`src/rtl/pipe_stage_reg.sv`:
```
// -----------------------------------------------------------------------------
// pipe_stage_reg
//
// Generic inter-stage pipeline register with a valid / allow-in handshake,
// a flush, NOP presentation of empty slots and a saturating stall counter.
// It sits between fetch/decode, decode/execute, execute/memory and
// memory/writeback.
//
// Optional feature macro: PIPE_SKID_EN
//   defined   : a second (skid) entry S sits behind the main entry M. The
//               stage holds up to two entries, and allow_in_o is a registered
//               function of S.valid, so it has no combinational path from
//               out_allow_in_i.
//   undefined : a single entry. allow_in_o = ~M.valid | out_allow_in_i.
//
// Parameters
//   DATA_W     payload width in bits
//   NOP_VALUE  payload presented while the slot is empty or flushed
//   CNT_W      stall counter width
//
// Ports
//   clk_i            in   clock; all state updates on the rising edge
//   rst_n            in   asynchronous active-low reset
//   flush_i          in   discard every held entry
//   in_valid_i       in   upstream holds a valid entry
//   in_data_i        in   upstream payload
//   allow_in_o       out  stage can accept an entry this cycle
//   out_valid_o      out  output entry valid
//   out_data_o       out  output payload; NOP_VALUE whenever out_valid_o=0
//   out_allow_in_i   in   downstream accepts this cycle
//   stall_cnt_clr_i  in   synchronous clear of the stall counter
//   stall_cnt_o      out  saturating count of downstream-stall cycles
// -----------------------------------------------------------------------------
module pipe_stage_reg #(
  parameter int unsigned       DATA_W    = 64,
  parameter logic [DATA_W-1:0] NOP_VALUE = {DATA_W{1'b0}},
  parameter int unsigned       CNT_W     = 16
) (
  input  logic              clk_i,
  input  logic              rst_n,
  input  logic              flush_i,
  input  logic              in_valid_i,
  input  logic [DATA_W-1:0] in_data_i,
  output logic              allow_in_o,
  output logic              out_valid_o,
  output logic [DATA_W-1:0] out_data_o,
  input  logic              out_allow_in_i,
  input  logic              stall_cnt_clr_i,
  output logic [CNT_W-1:0]  stall_cnt_o
);

  localparam logic [CNT_W-1:0] CNT_MAX = {CNT_W{1'b1}};

  // Main entry M: always the oldest entry, drives the output directly.
  logic              m_valid_q;
  logic              m_valid_d;
  logic [DATA_W-1:0] m_data_q;
  logic [DATA_W-1:0] m_data_d;

  // Stall counter.
  logic [CNT_W-1:0]  stall_cnt_q;
  logic [CNT_W-1:0]  stall_cnt_d;

  // M leaves the stage this cycle.
  logic              issue;
  // M is valid but downstream refuses it.
  logic              stall;

  assign issue = m_valid_q & out_allow_in_i;
  assign stall = m_valid_q & ~out_allow_in_i;

`ifdef PIPE_SKID_EN
  // ---------------------------------------------------------------------------
  // Two-entry variant: M plus skid entry S (S is always younger than M).
  // ---------------------------------------------------------------------------
  logic              s_valid_q;
  logic              s_valid_d;
  logic [DATA_W-1:0] s_data_q;
  logic [DATA_W-1:0] s_data_d;

  // Purely a flop output: the upstream ready path is cut here.
  assign allow_in_o = ~s_valid_q;

  always_comb begin
    m_valid_d = m_valid_q;
    m_data_d  = m_data_q;
    s_valid_d = s_valid_q;
    s_data_d  = s_data_q;

    if (flush_i) begin
      // Kill everything, including an entry presented this cycle.
      m_valid_d = 1'b0;
      m_data_d  = NOP_VALUE;
      s_valid_d = 1'b0;
      s_data_d  = NOP_VALUE;
    end else if (!s_valid_q) begin
      if (!m_valid_q || issue) begin
        // M is free next cycle: load the incoming entry or a bubble.
        m_valid_d = in_valid_i;
        m_data_d  = in_valid_i ? in_data_i : NOP_VALUE;
      end else if (in_valid_i) begin
        // M is stuck; allow_in_o was still high, so park the entry in S.
        s_valid_d = 1'b1;
        s_data_d  = in_data_i;
      end
    end else if (issue) begin
      // S moves forward into M; allow_in_o rises next cycle.
      m_valid_d = 1'b1;
      m_data_d  = s_data_q;
      s_valid_d = 1'b0;
      s_data_d  = NOP_VALUE;
    end
  end

  always_ff @(posedge clk_i or negedge rst_n) begin
    if (!rst_n) begin
      s_valid_q <= 1'b0;
      s_data_q  <= NOP_VALUE;
    end else begin
      s_valid_q <= s_valid_d;
      s_data_q  <= s_data_d;
    end
  end

`else
  // ---------------------------------------------------------------------------
  // Single-entry variant: ready passes straight through from downstream.
  // ---------------------------------------------------------------------------
  assign allow_in_o = ~m_valid_q | out_allow_in_i;

  always_comb begin
    m_valid_d = m_valid_q;
    m_data_d  = m_data_q;

    if (flush_i) begin
      m_valid_d = 1'b0;
      m_data_d  = NOP_VALUE;
    end else if (allow_in_o) begin
      // Either empty or issuing: take the new entry or fall back to a bubble.
      m_valid_d = in_valid_i;
      m_data_d  = in_valid_i ? in_data_i : NOP_VALUE;
    end
  end
`endif

  // ---------------------------------------------------------------------------
  // Main entry register
  // ---------------------------------------------------------------------------
  always_ff @(posedge clk_i or negedge rst_n) begin
    if (!rst_n) begin
      m_valid_q <= 1'b0;
      m_data_q  <= NOP_VALUE;
    end else begin
      m_valid_q <= m_valid_d;
      m_data_q  <= m_data_d;
    end
  end

  // M's payload is forced to NOP_VALUE whenever it goes invalid, so it can
  // drive the output without an extra mux.
  assign out_valid_o = m_valid_q;
  assign out_data_o  = m_data_q;

  // ---------------------------------------------------------------------------
  // Stall counter: clear beats increment; flush has no effect on it.
  // ---------------------------------------------------------------------------
  always_comb begin
    stall_cnt_d = stall_cnt_q;
    if (stall_cnt_clr_i) begin
      stall_cnt_d = '0;
    end else if (stall && (stall_cnt_q != CNT_MAX)) begin
      stall_cnt_d = stall_cnt_q + {{(CNT_W-1){1'b0}}, 1'b1};
    end
  end

  always_ff @(posedge clk_i or negedge rst_n) begin
    if (!rst_n) begin
      stall_cnt_q <= '0;
    end else begin
      stall_cnt_q <= stall_cnt_d;
    end
  end

  assign stall_cnt_o = stall_cnt_q;

endmodule

```
`config.mk`:
```
export PLATFORM = ihp-sg13g2
export DESIGN_NAME = pipe_stage_reg
export DESIGN_NICKNAME = d
export VERILOG_FILES = /design/src/rtl/pipe_stage_reg.sv
export SDC_FILE = /design/constraint.sdc
export NUM_CORES = 1
export LEC_CHECK = 0
export ABC_CLOCK_PERIOD_IN_PS = 1300
export BUFFER_PORTS_ARGS = -buffer_cell sg13g2_buf_2
export CORE_ASPECT_RATIO = 0.6
export CORE_MARGIN = 17
export CORE_UTILIZATION = 40
export CTS_CLUSTER_DIAMETER = 30
export DETAILED_ROUTE_END_ITERATION = 10
export GPL_TIMING_DRIVEN = 0
export PLACE_DENSITY = 0.72
export SLEW_MARGIN = 20
export SYNTH_ARGS = -nofsm -noshare
export SYNTH_HDL_FRONTEND = slang
export SYNTH_SLANG_ARGS = --single-unit
```
`constraint.sdc`:
```
create_clock -name clk_i -period 1.3 [get_ports clk_i]
set_clock_uncertainty 0.2 [all_clocks]
set_input_delay 0.26 -clock clk_i [delete_from_list [all_inputs] [get_ports clk_i]]
set_output_delay 0.26 -clock clk_i [all_outputs]
set_load 0.03 [all_outputs]
```
# After elaboration in Yosys (flattened, before gate mapping)
# Cells that the tools add are included.
[op_classes]
n_addsub = 1
eq_ne = 1
n_mux = 7
bitwise_logic = 4
n_reduce_logical = 3
[op_table]
columns = ["operator", "count"]
rows = [
  ["$mux 64", 3],
  ["$mux 16", 2],
  ["$add 16x1->16 const B", 1],
  ["$ne 16x16->1 const B", 1],
  ["$reduce_bool 2->1", 2],
  ["$mux 1", 2],
  ["$not 1->1", 2],
  ["$and 1x1->1", 1],
  ["$logic_and 1x1->1", 1],
  ["$or 1x1->1", 1],
]
[totals]
reg_bits = 81
input_bits = 70
output_inout_bits = 82
wordCells = 19

# Depth between registers and ports, before layout
# Gate-level depths: netlist of run 1.
[logic_depth]
depth_word = 5
mapped_depth = 7
ltp_nobuf = 5

# Worst setup path before layout of run 1
# Ideal clock, no wire load.
[synth_timing]
path_type = "register -> register"
from = "reg stall_cnt_q[5] (netlist: stall_cnt_o[5])"
to = "reg stall_cnt_q[10] (netlist: stall_cnt_o[10])"
setup_time_ns = 0.122
arrival_ns = 1.093
required_time_ns = 0.978
path_slack_ns = -0.115
stages_incl_launch_ff = 5
path_buffers = 0
period_less_slack_ns = 1.415
cell_sequence = "dfrbpq_1 -> nand3_1 -> or4_1 -> nor4_2 -> mux2_1"
[synth_between]
elab_chain_len = 3
elab_cells_between_ends = 6
cone_classes = "1 x add/sub; 1 x eq/ne; 2 x mux; 2 x reduce/logical"
[synth_rtl]
columns = ["element", "line_no", "source"]
rows = [
  ["from (decl)", "61", "logic [CNT_W-1:0] stall_cnt_q;"],
  ["from (signal assigned)", "180", "stall_cnt_q <= stall_cnt_d;"],
  ["$add 16x1->16 / $ne 16x16->1 (equally long branches)", "172, 171", ""],
  ["$mux 16 / $logic_and 1x1->1 (equally long branches)", "171", "end else if (stall && (stall_cnt_q != CNT_MAX)) begin"],
  ["$mux 16 / $reduce_bool 2->1 (equally long branches)", "-", ""],
]
# Several ways; a longest one is shown, not always the timed one. The select of a mux whose other input is x is not followed.
# A chain may end at the register's enable or synchronous reset.

# Worst setup path in the final report of run 1
[layout_timing]
from = "reg stall_cnt_q[0] (netlist: stall_cnt_o[0])"
to = "reg stall_cnt_q[12] (netlist: stall_cnt_o[12])"
# Same word-level chain as after synthesis.

==> results of run 1 <==
area by class of cell:
| class | count | share of cell area [%] |
|---|---|---|
| clock buffers | 17 | 7.26 |
| repair buffers | 303 | 32.3 |
| plain buffers | 16 | 2.44 |
| inverters | 72 | 3.83 |
| clock inverters | 15 | 0.791 |
| flip-flops and latches | 81 | 38.7 |
| multi-input cells | 136 | 14.7 |
synthesized netlist by cell type, drive strengths merged:
cell type | n | area share, %
dfrbpq | 81 | 67
inv | 72 | 6.6
a22oi | 64 | 12
buf | 16 | 2.2
a21oi | 13 | 2.0
nor2 | 12 | 1.5
nor3 | 8 | 1.5
nor2b | 6 | 0.92
o21ai | 6 | 0.92
nor4 | 5 | 1.5
mux2 | 4 | 1.2
nand2 | 4 | 0.55
nand4 | 4 | 0.73
and4 | 2 | 0.49
nand3 | 2 | 0.31
a21o | 1 | 0.21
nand2b | 1 | 0.15
nand3b | 1 | 0.21
or2 | 1 | 0.15
or3 | 1 | 0.21
or4 | 1 | 0.24
kinds of logic after synthesis:
family          count (synthesis)
compound gates                 84
buf+inv                        88
mux                             4
flops                          81
simple gates                   48
cell usage in the layout (no fill, tap or decap), types with 5 or more instances in the layout:
cell and count:
a22oi_1 64, dfrbpq_2 13, nor2_1 10, o21ai_1 6, buf_4 8, buf_2 164, buf_8 18, dfrbpq_1 68
inv_1 85, a21oi_1 10, buf_1 63, buf_16 17, dlygate4sd3_1 66, nor4_2 5
layer usage:
metal / part of all wire (%) / vias to the layer above / global-route usage, %
Metal4: 4.4 / 0 / 0
Metal5: 0 / - / 0
Metal2: 53 / 1712 / 24.7
Metal1: - / 1771 / -
Metal3: 43 / 122 / 15.0
worst register-to-register path, stage delays in order (launching register included):
cell and delay, ps:
dfrbpq_2 200, nand3b_1 90, buf_4 110, buf_2 80, nor3_2 160, and4_1 220, mux2_1 170
timing repair:
action	4_1_cts	5_1_grt
setup endpoints to repair	73	65
setup buffers	13	44
gates resized for setup	27	52
endpoints found under the hold margin	65	0
hold buffers	66	0
pin swaps	7	14
path summary, 6_finish.rpt:
| path | from | endpoint |
|---|---|---|
| hold / removal | stall_cnt_clr_i | stall_cnt_o[15] |
| max in group asynchronous | rst_n | out_data_o[10] |
| min in group asynchronous | rst_n | stall_cnt_o[9] |
| setup / recovery | stall_cnt_o[0] | stall_cnt_o[12] |
| setup reg to reg | stall_cnt_o[0] | stall_cnt_o[12] |
| hold reg to reg | stall_cnt_o[6] | stall_cnt_o[6] |
flip-flops by register name, indices dropped and copies added (netlist names):
name	count
out_valid_o	1
stall_cnt_o	16
out_data_o	64
power breakdown:
group          total (mW)  switching, mW  internal (mW)
registers            3.51         0.0326           3.48
logic               0.566          0.273          0.292
clock network        2.71          0.840           1.87
total                6.79           1.15           5.65
per-stage QoR:
stage / util (%) / area [µm²]
detailed placement: 53.0 / 7540
global placement: 51.5 / 7330
finish: 72.5 / 10300
floorplan: - / 5960
global route: 72.5 / 10300
CTS: 67.9 / 9660
==> qor.csv, run 1 <==
metric;value;unit
outcome;finished with violations;
failed_checks;fanout limit, setup timing;
track_usage;9.63;%
leakage;347;nW
fp.dieH;128;µm
hold_path.class;in -> reg;
setup_violations;5;
worst_pin_slew;262;ps
drive_above_1_share;37.3;%
wl_metal4;805;µm
finalHoldViolCount;0;
die-area;24600;µm²
synth_mux_area_share;1.22;%
drt-metal2-wl;9690;µm
slew_viol_final;0;
grt_pass1_wl;26100;µm
dr_wl_metal3;7770;µm
multi_input_area;1520;µm²
worstSetupPathType;reg -> reg;
dp_hpwl;12000;µm
initial_core_util;41.8;%
instances_no_fill;640;
crit_path_start_kind;register;
antenna_found_initial;0;
slew-limit-headroom;89.6;%
finalWorstSetupSlack;-40.0;ps
tns;-102;ps
register_area;3990;µm²
route.vias.total;3605;
syn_to_final_growth;73.6;%
overflow;0;
rsz0062_at_grt;yes;
hold_depth;3;
worst_path_largest_cell_delay;220;ps
cp.depth;6;
arrival;1310;ps
crit_chain;nand3b_1 > buf_4 > buf_2 > nor3_2 > and4_1 > mux2_1;
ir_drop;29.6;mV
crit_family;simple AND/OR/NAND/NOR gates;
viasPerCell;5.63;
clkSinkCount;81;
cts_tree;done;
synth_area;5950;µm²
core;14200;µm²
ys_types;26;
ant_nets;0;
yosys.area_share.simple;8.43;%
grt_max_degree;17;
dpl.cell_count;485;
synth_comb_area_leader;compound AO/OA/AOI/OAI gates;
ys_ff_latch;81;
wl_per_cell;28.5;µm
yosys_warnings;1;
path_clk_slew;30;ps
slowest_stage;and4_1;
dr.pass1.iters;4;
portBuffers;151;
nets;697;
yosysSeqAreaShare;66.8;%
finalCriticalPeriod;1340;ps
r2r_slack;-40;ps
synth_compound_area_share;14.8;%
rows;24;
whs;49.9;ps
drc;0;
place_ws;-485;ps
required;1270;ps
clockRootBuffer;buf_8;
cellPowerDensity;658;nW/µm²
fmax;746;MHz
synthXorXnorAreaFrac;0;%
die_x;191;µm
cts.htree.levels;4;
cp_max_fo;6;
clk_latency;290;ps
cts.path.max_buffers;2;
syn_nets;375;
path_buf_inv;2;
ios;152;
numCtsBuffers;17;
max_cap_violations;0;
grt_pass1_vias;3593;
synth_area_per_cell;19.5;µm²
syn-instance-count;305;
fin_crit_sh;103;%
nFillCells;633;
num_antenna_cells;0;
n_tap_cell;0;
endpoint_kind;register;
drv_fanout;1;
ff2ff_path_depth;6;
finalPower;6.79;mW
gp_congestion;0.546;
drtIter0Drc;238;
routed_wl;18300;µm
No activity file was read; power rests on OpenSTA's default activity.
==> run 2: changes to the inputs <==
CORE_ASPECT_RATIO = 2   (was 0.6)
==> run 2 against run 1 <==
Compared with the run above:
- the run ends with fanout limit unresolved
- cell count shrank 5.9%
- global-route usage grew 0.14 points
- hold slack is essentially flat
- power shrank 0.28%
- largest power group unchanged
- highest routed layer unchanged
==> qor.csv, run 2 (same netlist as run 1, synthesis figures left out) <==
metric;value;unit
outcome;finished with violations;
failed_checks;fanout limit;
rows;45;
initial_core_util;40.7;%
core;14600;µm²
arrival;1260;ps
whs;49.9;ps
n_tap_cell;0;
finalWorstSetupSlack;16.7;ps
dr.pass1.iters;4;
finalHoldViolCount;0;
finalCriticalPeriod;1280;ps
syn_to_final_growth;67.0;%
endpoint_kind;register;
clk_latency;290;ps
die_x;120;µm
drtIter0Drc;218;
rsz0062_at_grt;yes;
fp.dieH;206;µm
netSwitchingFraction;16.8;%
tns;0;ps
nets;659;
routed_wl;18000;µm
viasPerCell;5.78;
clockRootBuffer;buf_8;
grt_max_degree;17;
track_usage;9.77;%
clkPwrFrac;39.9;%
cellPowerDensity;682;nW/µm²
cts.path.max_buffers;2;
crit_chain;nand3b_1 > buf_2 > or4_1 > nor4_2 > mux2_1;
place_ws;-523;ps
worstSetupPathType;reg -> reg;
power_frac_seq;51.9;%
cts.htree.levels;4;
wl_per_cell;29.8;µm
power_switching;1.14;mW
ios;152;
wl_metal4;759;µm
worst_pin_slew;258;ps
largest_reg_flops;64;
drive_above_1_share;37.0;%
finalPower;6.77;mW
drv_fanout;1;
gp_congestion;0.559;
antenna_found_initial;0;
fmax;779;MHz
final_common_cell;buf_2;
hold_path.class;in -> reg;
setup_violations;0;
cts_tree;done;
dp_hpwl;12700;µm
crit_family;simple AND/OR/NAND/NOR gates;
leakage;396;nW
max_cap_violations;0;
fin_crit_sh;98.7;%
crit_path_start_kind;register;
drt-metal2-wl;10600;µm
cp_max_fo;6;
slew_viol_final;0;
route.vias.total;3478;
share_comb_of_total_power;8.2;%
grt_pass1_vias;3448;
path_clk_slew;30;ps
ant_nets;0;
die-area;24800;µm²
path_buf_inv;1;
final_util;68.0;%
final_cell_mix;160 x buf_2, 85 x inv_1, 72 x dfrbpq_1, 66 x dlygate4sd3_1, 64 x a22oi_1;
numCtsBuffers;17;
dr_wl_metal3;6620;µm
num_antenna_cells;0;
grt_pass1_wl;25900;µm
overflow;0;
drc;0;
slowest_stage;or4_1;
clkSinkCount;81;
internal_power;5.64;mW
ir_drop;5.61;mV
slew-limit-headroom;89.7;%
portBuffers;151;
required;1280;ps
worst_path_largest_cell_delay;240;ps
## run 2: changes by cell type in the layout (fill, tap and decap cells not counted), moves of 2 or more
cell      delta
a21oi_2      -2
buf_1       -32
a21oi_1      +2
buf_8        -2
dfrbpq_2     -4
buf_2        -4
dfrbpq_1     +4
## run 2: layer usage
layer	share of wire (%)	track usage [%]
Metal2	59	27.6
Metal3	37	12.7
Metal5	0	0
Metal4	4.2	0.278
## run 2: area by class of cell
type / instances / area, µm²
Clock buffer: 17 / 749
Timing Repair Buffer: 265 / 3040
Fill cell: 640 / 4680
Buffer: 16 / 200
Clock inverter: 15 / 81.6
Inverter: 72 / 396
Multi-Input combinational cell: 136 / 1480
Sequential cell: 81 / 3980
## run 2: repair_timing
action / 4_1_cts / 5_1_grt
endpoints found under the hold margin: 65 / 0
hold buffers: 66 / 0
pin swaps: 5 / 10
setup buffers: 11 / 7
resized for setup: 31 / 22
endpoints found under the setup margin: 70 / 67
## run 2: final timing paths
check                      slack, ps             from              end  cells past startpoint
min in group asynchronous         90            rst_n      out_valid_o                      2
max reg2reg                       20      out_valid_o  stall_cnt_o[10]                      5
min reg2reg                      110   stall_cnt_o[6]   stall_cnt_o[6]                      2
max in group asynchronous        110            rst_n   out_data_o[43]                      5
min                               50  stall_cnt_clr_i  stall_cnt_o[10]                      3
max                               20      out_valid_o  stall_cnt_o[10]                      5
## run 2: power by group through the flow
stage | combinational, mW | sequential [mW] | clock (mW)
3_3_place_gp | 0.355 | 3.54 | 0
4_1_cts | 0.530 | 3.51 | 2.74
6_report | 0.558 | 3.51 | 2.70
5_1_grt | 0.592 | 3.52 | 2.84
2_1_floorplan | 0.0752 | 3.62 | 0
3_5_place_dp | 0.388 | 3.54 | 0
## run 2: stage by stage
step	instances	cell area, µm²
5_1_grt	602	9930
2_1_floorplan	305	5960
4_1_cts	595	9680
3_3_place_gp	456	7330
6_report	602	9930
3_5_place_dp	486	7550
## run 2: worst min-delay path, delay by kind of cell
family / cells / cell delay [ps]
buf+inv: 1 / 100
mux: 1 / 100
simple gates: 1 / 50
==> run 3: changes to the inputs <==
ABC_CLOCK_PERIOD_IN_PS = 1400   (was 1300)
PLACE_DENSITY = 0.69   (was 0.72)
clock period = 1.4 ns   (was 1.3 ns; I/O delays follow)
==> run 3 against run 2 <==
Compared with the run above:
- the run still ends with fanout limit unresolved
- sequential share of layout area up 1.3 points
- hold slack better by 23 ps
- sequential power down 7.1%
- non-clock buffer count down 12
- largest cell class unchanged
- setup slack better by 33 ps
- core utilization down 2.4 points
- clock-buffer cell count unchanged
- cell count down 2.0%
- critical endpoint is now out_data_o[35]
- power down 7.4%
==> qor.csv, run 3 (same netlist as run 1, synthesis figures left out) <==
metric;value;unit
cts_tree;done;
clockRootBuffer;buf_8;
grt_pass1_wl;25900;µm
finalHoldViolCount;0;
fin_crit_sh;96.4;%
largest_reg_flops;64;
clkSinkCount;81;
netSwitchingFraction;16.9;%
hold_path.class;in -> reg;
internal_power;5.21;mW
antenna_found_initial;0;
share_comb_of_total_power;7.9;%
die_x;120;µm
r2r_slack;50;ps
track_usage;9.79;%
max_cap_violations;0;
setup_violations;0;
worst_path_largest_cell_delay;190;ps
gp_congestion;0.513;
slew_viol_final;0;
ff2ff_path_depth;8;
wl_metal4;673;µm
num_antenna_cells;0;
ant_nets;0;
fp.dieH;206;µm
drv_fanout;1;
finalCriticalPeriod;1350;ps
drtIter0Drc;171;
hold_end;stall_cnt_o[10];
viasPerCell;5.83;
final_util;65.6;%
hold_depth;3;
required;1370;ps
routed_wl;17700;µm
numCtsBuffers;17;
arrival;1320;ps
drive_above_1_share;34.7;%
finalPower;6.28;mW
clkPwrFrac;40.1;%
cts.path.max_buffers;2;
leakage;408;nW
worst_pin_slew;291;ps
hp-start;stall_cnt_clr_i;
dr_wl_metal3;6140;µm
cp_max_fo;8;
cpMostUsedCell;buf_2;
outcome;finished with violations;
initial_core_util;40.7;%
ir_drop;3.60;mV
cts.htree.levels;4;
dp_hpwl;11900;µm
n_tap_cell;0;
ios;152;
slew-limit-headroom;88.4;%
endpoint_kind;register;
power_frac_seq;52.0;%
route.vias.total;3441;
clk_latency;290;ps
grt_max_degree;17;
crit_chain;nor2b_2 > nor3_1 > buf_2 > buf_4 > buf_1 > buf_2 > a22oi_1 > inv_1;
crit_path_start_kind;register;
final_common_cell;buf_2;
rows;45;
die-area;24800;µm²
cellPowerDensity;655;nW/µm²
wl_per_cell;30.1;µm
slowest_stage;dfrbpq_1;
drt-metal2-wl;10900;µm
path_clk_slew;30;ps
nets;647;
drc;0;
worstSetupPathType;reg -> reg;
dr.pass1.iters;4;
power_switching;1.06;mW
overflow;0;
r2r-start;out_valid_o;
syn_to_final_growth;61.2;%
fmax;741;MHz
portBuffers;151;
final_cell_mix;173 x buf_2, 87 x inv_1, 81 x dfrbpq_1, 66 x dlygate4sd3_1, 64 x a22oi_1;
path_buf_inv;5;
core;14600;µm²
crit_family;buffers and inverters;
failed_checks;fanout limit;
grt_pass1_vias;3320;
rr_endpoint;out_data_o[35];
run 3: cell count changes in the layout (fill, tap and decap cells not counted), moves of 2 or more:
cell,delta
buf_8,-13
inv_2,-2
inv_1,+2
buf_1,-7
dfrbpq_1,+9
buf_2,+13
dfrbpq_2,-9
buf_4,-5
run 3: layout make-up:
class | instances | area [µm²]
Buffer | 16 | 140
Clock buffer | 17 | 749
Clock inverter | 15 | 81.6
Fill cell | 656 | 5030
Inverter | 72 | 392
Multi-Input combinational cell | 136 | 1470
Sequential cell | 81 | 3970
Timing Repair Buffer | 253 | 2790
run 3: how the worst max path moves through the flow:
stage                         from               to  slack [ps]  cells after the start
floorplan           stall_cnt_o[0]  stall_cnt_o[10]          20                      5
CTS                 stall_cnt_o[7]  stall_cnt_o[12]           2                      4
finish                 out_valid_o   out_data_o[35]          50                      8
global placement             rst_n   out_data_o[13]        -310                      1
global route           out_valid_o   out_data_o[47]          -9                      8
detailed placement           rst_n   out_data_o[11]        -380                      6
run 3: tightest hold or removal path, delay by kind of cell:
kind | cells | cell delay (ps)
buffers and inverters | 1 | 100
multiplexers | 1 | 100
AND/OR/NAND/NOR | 1 | 50
run 3: timing repair:
| action | 4_1_cts | 5_1_grt |
|---|---|---|
| setup buffers | 1 | 7 |
| pin swaps | 1 | 8 |
| hold buffers | 66 | 0 |
| resized for setup | 16 | 9 |
| hold endpoints to repair | 65 | 0 |
| endpoints found under the setup margin | 53 | 58 |
run 3: layer usage:
metal	up-vias	GRT usage [%]	share of wire (%)
Metal2	1640	28.8	61
Metal1	1674	-	-
Metal3	121	11.9	35
Metal5	-	0.0299	0.12
Metal4	6	0.315	3.8
run 3: power by group through the flow:
stage | clock network [mW] | registers (mW) | logic, mW
4_1_cts | 2.54 | 3.26 | 0.475
5_1_grt | 2.64 | 3.26 | 0.522
3_3_place_gp | 0 | 3.28 | 0.328
6_report | 2.52 | 3.26 | 0.494
3_5_place_dp | 0 | 3.28 | 0.353
2_1_floorplan | 0 | 3.36 | 0.0698
run 3: stage by stage:
| step | cells | TNS [ps] | setup WS, ps | instance area (µm²) | hold WS (ps) |
|---|---|---|---|---|---|
| 2_1_floorplan | 305 | 0 | 23.2 | 5950 | 133 |
| 3_3_place_gp | 456 | -25390 | -313 | 7320 | 94.5 |
| 3_5_place_dp | 484 | -19640 | -383 | 7520 | 95.5 |
| 4_1_cts | 583 | 0 | 2.25 | 9480 | 24.2 |
| 5_1_grt | 590 | -47.4 | -8.65 | 9580 | 72.9 |
| 6_report | 590 | 0 | 49.8 | 9580 | 72.7 |
